$ cat config.mk
export PLATFORM = asap7
export DESIGN_NAME = rng_harvester
export DESIGN_NICKNAME = d
export VERILOG_FILES = /design/src/rtl/rng_harvester.sv
export SDC_FILE = /design/constraint.sdc
export NUM_CORES = 1
export LEC_CHECK = 0
export ABC_AREA = 1
export BUFFER_PORTS_ARGS = -buffer_cell BUFx2_ASAP7_75t_R
export CAP_MARGIN = 5
export CORE_MARGIN = 1
export CORE_UTILIZATION = 40
export CORNER = TC
export CTS_BUF_LIST = BUFx16f_ASAP7_75t_R
export CTS_CLUSTER_DIAMETER = 50
export DETAILED_ROUTE_END_ITERATION = 16
export SLEW_MARGIN = 40
export SYNTH_ARGS = -nofsm -noshare
export SYNTH_HDL_FRONTEND = slang
export SYNTH_SLANG_ARGS = --single-unit
$ cat constraint.sdc
# times in ps, capacitances in fF
create_clock -name clk -period 547 [get_ports clk]
set_input_delay 109.4 -clock clk [delete_from_list [all_inputs] [get_ports clk]]
set_output_delay 109.4 -clock clk [all_outputs]
set_load 1 [all_outputs]
$ cat src/rtl/rng_harvester.sv
// rng_harvester
// Conditions raw ring-oscillator TRNG bytes into 16-bit random words.
// After a warm-up period, DECIM raw bytes are XOR-folded into one
// conditioned byte. A repetition-count health test watches the conditioned
// bytes. Pairs of bytes are packed into words and buffered in a 4-deep FIFO.
//
// Ports:
//   clk         - single clock, rising-edge
//   rst         - synchronous active-high reset
//   rnd         - raw entropy byte, sampled every cycle
//   rnd_ready   - consumer accepts rnd_word this cycle
//   rnd_valid   - rnd_word holds an unread word (FIFO non-empty)
//   rnd_word    - FIFO head word
//   health_fail - sticky repetition-count failure flag
//   dropped_cnt - saturating count of words lost to FIFO overflow
module rng_harvester #(
  parameter int DECIM     = 4,
  parameter int WARMUP    = 16,
  parameter int RCT_LIMIT = 8
) (
  input  logic        clk,
  input  logic        rst,
  input  logic [7:0]  rnd,
  input  logic        rnd_ready,
  output logic        rnd_valid,
  output logic [15:0] rnd_word,
  output logic        health_fail,
  output logic [7:0]  dropped_cnt
);

  localparam logic [3:0] FOLD_LAST = 4'(DECIM - 1);
  localparam logic [7:0] WARM_LAST = 8'(WARMUP - 1);
  localparam logic [7:0] RCT_LIM   = 8'(RCT_LIMIT);

  typedef enum logic [1:0] {
    S_WARMUP,
    S_RUN,
    S_FAIL
  } state_t;

  state_t      state;
  state_t      state_next;

  logic [7:0]  warm_cnt;
  logic [3:0]  fold_cnt;
  logic [7:0]  acc;
  logic [7:0]  prev_byte;
  logic [7:0]  rep_cnt;
  logic        have_prev;
  logic        half;
  logic [7:0]  hi_byte;

  logic [15:0] mem [4];
  logic [1:0]  rd_ptr;
  logic [1:0]  wr_ptr;
  logic [2:0]  count;

  logic        byte_done;
  logic [7:0]  cond_byte;
  logic [7:0]  rep_next;
  logic        rct_trip;
  logic        word_done;
  logic        pop;
  logic        push_ok;
  logic        drop;

  // Fold and health-test datapath. At fold count 0 the accumulator restarts
  // from rnd, so the same expression also covers DECIM=1.
  always_comb begin
    byte_done = (state == S_RUN) && (fold_cnt == FOLD_LAST);
    cond_byte = (fold_cnt == 4'd0) ? rnd : (acc ^ rnd);
    rep_next  = (have_prev && (cond_byte == prev_byte)) ? (rep_cnt + 8'd1) : 8'd1;
    rct_trip  = byte_done && (rep_next == RCT_LIM);
    word_done = byte_done && !rct_trip && half;
    pop       = rnd_valid && rnd_ready;
    push_ok   = word_done && ((count != 3'd4) || pop);
    drop      = word_done && !push_ok;
  end

  // Next-state logic; FAIL is only left through reset.
  always_comb begin
    state_next = state;
    case (state)
      S_WARMUP: if (warm_cnt == WARM_LAST) state_next = S_RUN;
      S_RUN:    if (rct_trip) state_next = S_FAIL;
      S_FAIL:   state_next = S_FAIL;
      default:  state_next = S_WARMUP;
    endcase
  end

  // Outputs come from registers only; the head is masked while empty.
  always_comb begin
    rnd_valid = (state != S_FAIL) && (count != 3'd0);
    rnd_word  = rnd_valid ? mem[rd_ptr] : 16'h0000;
  end

  always_ff @(posedge clk) begin
    if (rst) begin
      state <= S_WARMUP;
    end else begin
      state <= state_next;
    end
  end

  // Control and FIFO bookkeeping. A health trip flushes the FIFO and
  // discards the tripping byte.
  always_ff @(posedge clk) begin
    if (rst) begin
      warm_cnt    <= 8'd0;
      fold_cnt    <= 4'd0;
      acc         <= 8'd0;
      prev_byte   <= 8'd0;
      rep_cnt     <= 8'd0;
      have_prev   <= 1'b0;
      half        <= 1'b0;
      hi_byte     <= 8'd0;
      rd_ptr      <= 2'd0;
      wr_ptr      <= 2'd0;
      count       <= 3'd0;
      health_fail <= 1'b0;
      dropped_cnt <= 8'd0;
    end else begin
      if (state == S_WARMUP) begin
        warm_cnt <= warm_cnt + 8'd1;
      end

      if (state == S_RUN) begin
        fold_cnt <= byte_done ? 4'd0 : (fold_cnt + 4'd1);
        acc      <= cond_byte;
      end

      if (byte_done) begin
        prev_byte <= cond_byte;
        rep_cnt   <= rep_next;
        have_prev <= 1'b1;
        if (!rct_trip) begin
          if (!half) begin
            hi_byte <= cond_byte;
          end
          half <= ~half;
        end
      end

      if (rct_trip) begin
        health_fail <= 1'b1;
        rd_ptr      <= 2'd0;
        wr_ptr      <= 2'd0;
        count       <= 3'd0;
      end else begin
        if (push_ok) begin
          wr_ptr <= wr_ptr + 2'd1;
        end
        if (pop) begin
          rd_ptr <= rd_ptr + 2'd1;
        end
        count <= count + {2'b00, push_ok} - {2'b00, pop};
      end

      if (drop && (dropped_cnt != 8'hFF)) begin
        dropped_cnt <= dropped_cnt + 8'd1;
      end
    end
  end

  // Storage needs no reset: the head is masked whenever the FIFO is empty.
  always_ff @(posedge clk) begin
    if (!rst && push_ok && !rct_trip) begin
      mem[wr_ptr] <= {hi_byte, cond_byte};
    end
  end

endmodule

==> impl_metrics.ini, run 1 <==
[setup_path]
crit_required_ps = 590
path_cells = NAND2x2 > NOR2x2 > BUFx3 > AND2x2 > OA21x2 > NOR2x1 > NOR2x1 > NAND2x2 > NOR3x1 > AOI21x1 > INVx3 > NOR2x2 > BUFx3 > NAND3x1 > NAND2x2
rr_worst_depth = 15
crit_arrival_ps = 557
cp_slowest_cell = BUFx3
cp_top_family = simple AND/OR/NAND/NOR gates
critPathLaunchType = register
critPathLaunch = fold_cnt[1]
cp_num_cells = 15
crit_path_end_kind = register
critPathBufInv = 3
crit_type = register to register
path_max_fanout = 27
reg2reg_from = fold_cnt[1]
crit_path_frequent_cell = NAND2x2
cpPeakStageDelay_ps = 77

[floorplan]
initial_core_util_pct = 40.4
die_h_microns = 18.8
row_count = 62
die-area_sq_um = 355
io_pins = 37
fp.dieW_microns = 18.8
coreArea_sq_um = 281

[timing]
drv_slew = 0
tns_ps = 0
post-route-period-util_pct = 94.0
hold_viol_final = 0
timing.hold.ws_ps = 54.0
relSlewSlack_pct = 49.7
worstMarginPinSlew_ps = 161
max_freq_mhz = 1940
skew_ps = 5.64
period_minus_slack_ps = 514
final-setup-viol-count = 0
grt_setup_unrepaired = no

[synth]
ys_warn_count = 1
synthesis.area_sq_um = 114
ys_types = 34
syn_avg_cell_area_sq_um = 0.129
netlist_instances = 879
synth_top_area_share_pct = 33.4
synth_nets = 891
synth_top_cell_by_area = DFFHQNx1
synth_flop_cell = DFFHQNx1
synth.yosys.seq_area_share_pct = 33.4
yosys-top-cells-area = DFFHQNx1 (33%), NAND2x2 (10%), NAND3x1 (9.3%)
synth-seq-cells = 130
synth-async-reset-ratio_pct = 0

[clock_network]
clock_sinks = 130
cts.clk_slew.worst_paths_ps = 12
cts_buffer_depth = 2
cts_buffers = 17
insertion_delay_ps = 59
cts.repair.resized = 0
root_buffer = BUFx16f
cts_hold_repair.buffers = 0
cts_tree = built
postCtsSetupBuffers = 0
htreeDepth = 4

[routing]
dr.pass1.iters = 4
drcViolationCount = 0
drt-initial-drc-count = 139
viasPerCell = 6.48
wl_per_cell_microns = 1.88
dr_total_vias = 6837
postRouteAntennaNets = 0
drt-total-wl_microns = 1990

[power_and_ir_drop]
power_leakage_nw = 117
powerDensity_mw_per_mm2 = 6720
ir_drop_mv = 4.09

[finish]
drive_gt1_share_pct = 26.7
instances_no_fill = 1055
layout.nets = 930
antennaDiodeCount = 0
fin_util_pct = 44.9
syn_to_final_growth_pct = 11.0

[min_path]
hp-start = dropped_cnt[3]
hold_class = register to register
whs_path_depth = 1

[placed_design]
gp_congestion = 0.546
port_buffers = 36
place_hpwl_microns = 1390
dp.cells = 1023

[global_routing]
grt_pass1_wl_microns = 3200
grt_pass1_vias = 6442
grt_max_degree = 33
track_usage_pct = 7.07
grt_overflow_total = 0

[flow_run]
cap_violations = 0

[outcome]
outcome = completed
## area by class of cell
class,instances,area [sq um]
inverter,143,6.28
clock inverter,13,1.98
timing repair buffer,62,5.02
clock buffer,19,6.09
fill,1404,155
tap,124,3.62
multi-input combinational,564,65.2
sequential,130,37.9
## placed cells by master (no fill, tap or decap), types with 2 or more instances in the layout
master / netlist / final
BUFx2: 30 / 36
NOR2x1: 51 / 51
DFFHQNx1: 130 / 130
OA21x2: 9 / 9
INVx2: 0 / 2
XNOR2x2: 5 / 5
AO22x1: 7 / 7
AO32x1: 7 / 7
OAI21x1: 29 / 29
NAND2x2: 80 / 80
NOR2x2: 6 / 6
INVx1: 142 / 142
BUFx16f: 0 / 19
OR3x1: 5 / 5
XOR2x2: 14 / 14
INVx8: 0 / 2
NAND2x1: 95 / 95
OA211x2: 17 / 17
INVx5: 0 / 3
INVx6: 0 / 2
AOI21x1: 34 / 34
INVx3: 1 / 2
AO21x1: 78 / 78
NAND3x2: 2 / 2
AND2x2: 20 / 20
NOR3x1: 11 / 11
AND3x1: 20 / 20
NAND3x1: 66 / 66
BUFx6f: 1 / 2
BUFx3: 6 / 24
CKINVDCx5p33: 0 / 3
## through the flow
step                setup slack, ps  power (mW)  cell area [sq um]
floorplan                      22.6       0.423                114
global placement               20.0       0.450                118
detailed placement             15.5       0.451                118
CTS                            32.0       0.854                126
global route                   7.80       0.870                126
finish                         32.8       0.847                126
## kinds of logic (layout without fill, tap and decap cells)
family                   count (synthesis)  in the layout  synth area share (%)
adder cells (fa/ha/maj)                  1              1                 0.180
flip-flops                             130            130                  33.4
AND/OR/NAND/NOR                        360            360                  37.6
AO/OA/AOI/OAI                          183            183                  16.8
XOR/XNOR                                20             20                  2.84
buffers and inverters                  185            237                  9.21
## worst reg2reg max path, stage delays in order (launching register included)
cell      delay, ps
DFFHQNx1         67
NAND2x2          24
NOR2x2           31
BUFx3            40
AND2x2           25
OA21x2           25
NOR2x1           11
NOR2x1           21
NAND2x2          24
NOR3x1           20
AOI21x1          24
INVx3            18
NOR2x2           33
BUFx3            80
NAND3x1          35
NAND2x2          19
## state kept, by name (all words and copies together) (netlist names), named ones only
signal,count
dropped_cnt,8
mem,64
have_prev,1
count,3
health_fail,1
state,2
prev_byte,8
hi_byte,8
rd_ptr,2
fold_cnt,4
warm_cnt,8
wr_ptr,2
rep_cnt,8
half,1
acc,8
## synth_stat cells, types with 17 or more instances
cell type and n:
NAND2x2 80, NOR2x1 51, AND3x1 20, OA211x2 17
BUFx2 30, OAI21x1 29, AO21x1 78, AOI21x1 34
NAND3x1 66, AND2x2 20, DFFHQNx1 130, NAND2x1 95
INVx1 142
## where the power goes
part / switching [mW] / internal [mW]
Sequential: 0.00373 / 0.293
Combinational: 0.0825 / 0.0614
Clock: 0.155 / 0.251
Total: 0.241 / 0.606
## final timing paths
kind	slack, ps	endpoint
min	54	dropped_cnt[3]
min reg2reg	54	dropped_cnt[3]
max reg2reg	33	mem[1][10]
max	33	mem[1][10]
## per-layer routing
layer / part of all wire [%] / track usage (%) / vias to the layer above / wire length (microns)
M1: - / - / 2869 / -
M2: 43 / 16.1 / 3717 / 851
M3: 50 / 14.5 / 204 / 998
M4: 4.8 / 1.78 / 47 / 95
M5: 2.2 / 1.83 / 0 / 43
M6: 0 / 0 / 0 / 0
M7: 0 / 0 / - / 0
No activity file was read; power rests on OpenSTA's default activity.
==> run 2: changes to the inputs <==
- RECOVER_POWER: unset -> 100
- REMOVE_ABC_BUFFERS: unset -> 1
==> run 2 against run 1 <==
  * Die area stayed put
  * Clock power hardly changed
  * Via count hardly changed
  * Global-route usage is 0.054 points higher
  * Sequential share of layout area hardly changed
  * Combinational power hardly changed
  * Non-clock buffer count stayed put
  * First-iteration DRC count is 1.4% lower
  * Hold slack worse by 0.38 ps
  * Critical endpoint is now mem[3][10]
  * Largest cell class unchanged
  * Highest routed layer unchanged
==> impl_metrics.ini, run 2 (synthesis gave the netlist of run 1 again) <==
[outcome]
outcome = completed

[finish]
layout_common_cells = INVx1 (142), DFFHQNx1 (130), NAND2x1 (102), AO21x1 (78), NAND2x2 (73)
antennaDiodeCount = 0
drive_gt1_share_pct = 25.9
layout.nets = 930
fill_cells = 1416
largest_reg_flops = 64
layout_commonest_cell = INVx1
largest_register = mem
syn_to_final_growth_pct = 11.1

[power_and_ir_drop]
internal_power_mw = 0.597
powerDensity_mw_per_mm2 = 6700
power_leakage_nw = 116
power.share.combinational_pct = 17.0
switching_share_pct = 29.3
ir_drop_mv = 3.34
clkPwrFrac_pct = 47.9
p_seq_share_pct = 35.2
p_sw_mw = 0.248

[setup_path]
cp_slowest_cell = BUFx4f
crit_required_ps = 601
cpPeakStageDelay_ps = 70
crit_path_end_kind = register
crit_type = register to register
path_cells = NAND2x2 > NOR2x2 > BUFx6f > NOR2x1 > OAI21x1 > AOI22x1 > OAI21x1 > NOR2x1 > AOI21x1 > NAND3x1 > NOR2x2 > BUFx4f > NAND3x1 > NAND2x2
cp_top_family = simple AND/OR/NAND/NOR gates
crit_arrival_ps = 585
critPathLaunchType = register
path_max_fanout = 37
critPathBufInv = 2

[clock_network]
root_buffer = BUFx16f
insertion_delay_ps = 63
cts_buffer_depth = 2
clock_sinks = 130
postCtsSetupBuffers = 0
htreeDepth = 4
cts_tree = built
cts.repair.resized = 0
cts.clk_slew.worst_paths_ps = 13
cts_hold_repair.buffers = 0
cts_buffers = 17

[timing]
tns_ps = 0
fin_ws_ps = 15.5
period_minus_slack_ps = 532
drv_slew = 0
hold_viol_final = 0
relSlewSlack_pct = 52.2
skew_ps = 10.0
final-setup-viol-count = 0
worstMarginPinSlew_ps = 153
grt_setup_unrepaired = no
max_freq_mhz = 1880
post-route-period-util_pct = 97.2

[routing]
dr.pass1.iters = 4
drt-total-wl_microns = 2000
postRouteAntennaNets = 0
drt-initial-drc-count = 137
viasPerCell = 6.48
dr_total_vias = 6841
wl_per_cell_microns = 1.90
drcViolationCount = 0

[floorplan]
coreArea_sq_um = 281
initial_core_util_pct = 40.4
fp.dieW_microns = 18.8
row_count = 62
die-area_sq_um = 355
die_h_microns = 18.8
io_pins = 37

[global_routing]
grt_max_degree = 38
grt_overflow_total = 0
grt_pass1_wl_microns = 3250
track_usage_pct = 7.12
grt_pass1_vias = 6575

[flow_run]
cap_violations = 0

[min_path]
hold_class = register to register

[placed_design]
port_buffers = 36
place_ws_ps = 12.2
place_hpwl_microns = 1370
gp_congestion = 0.550
-- run 2: cell type report --
| type | instances | area (sq um) | share of cell area, % |
|---|---|---|---|
| Multi-Input combinational cell | 564 | 64.7 | 51.2 |
| Sequential cell | 130 | 37.9 | 30.0 |
| Timing Repair Buffer | 62 | 4.94 | 3.92 |
| Inverter | 143 | 6.28 | 4.98 |
| Tap cell | 124 | 3.62 | 2.87 |
| Clock buffer | 18 | 5.77 | 4.58 |
| Clock inverter | 14 | 3.00 | 2.38 |
-- run 2: power groups by stage --
stage / registers, mW / logic (mW) / clock network, mW
final: 0.297 / 0.144 / 0.405
after global routing: 0.297 / 0.152 / 0.419
after CTS: 0.297 / 0.147 / 0.409
after detailed placement: 0.305 / 0.147 / 0
after global placement: 0.305 / 0.146 / 0
after floorplan: 0.310 / 0.104 / 0
-- run 2: metrics by stage --
stage          utilization [%]  cells  total power, mW  area (sq um)  hold slack (ps)
2_1_floorplan                -    837            0.414           109             51.0
3_3_place_gp              42.1   1023            0.451           118             52.5
3_5_place_dp              42.1   1023            0.452           118             54.1
4_1_cts                   45.2   1055            0.853           127             54.2
5_1_grt                   44.9   1055            0.868           126             55.9
6_report                  44.9   1055            0.845           126             53.6
-- run 2: worst paths after layout --
check	startpoint	endpoint	slack [ps]	cells after the start
worst max-delay path	fold_cnt[0]	mem[3][10]	15	14
worst min-delay path	dropped_cnt[3]	dropped_cnt[3]	54	1
worst max register to register	fold_cnt[0]	mem[3][10]	15	14
worst min register to register	dropped_cnt[3]	dropped_cnt[3]	54	1
-- run 2: routing by layer --
metal  routed length (microns)  part of all wire [%]  GRT usage, %  vias up
M3                         994                    50          14.5      175
M4                         104                   5.2          2.09       32
M1                           -                     -             -     2870
M5                          36                   1.8          1.72        0
M2                         867                    43          16.3     3764
M6                           0                     0             0        0
M7                           0                     0             0        -
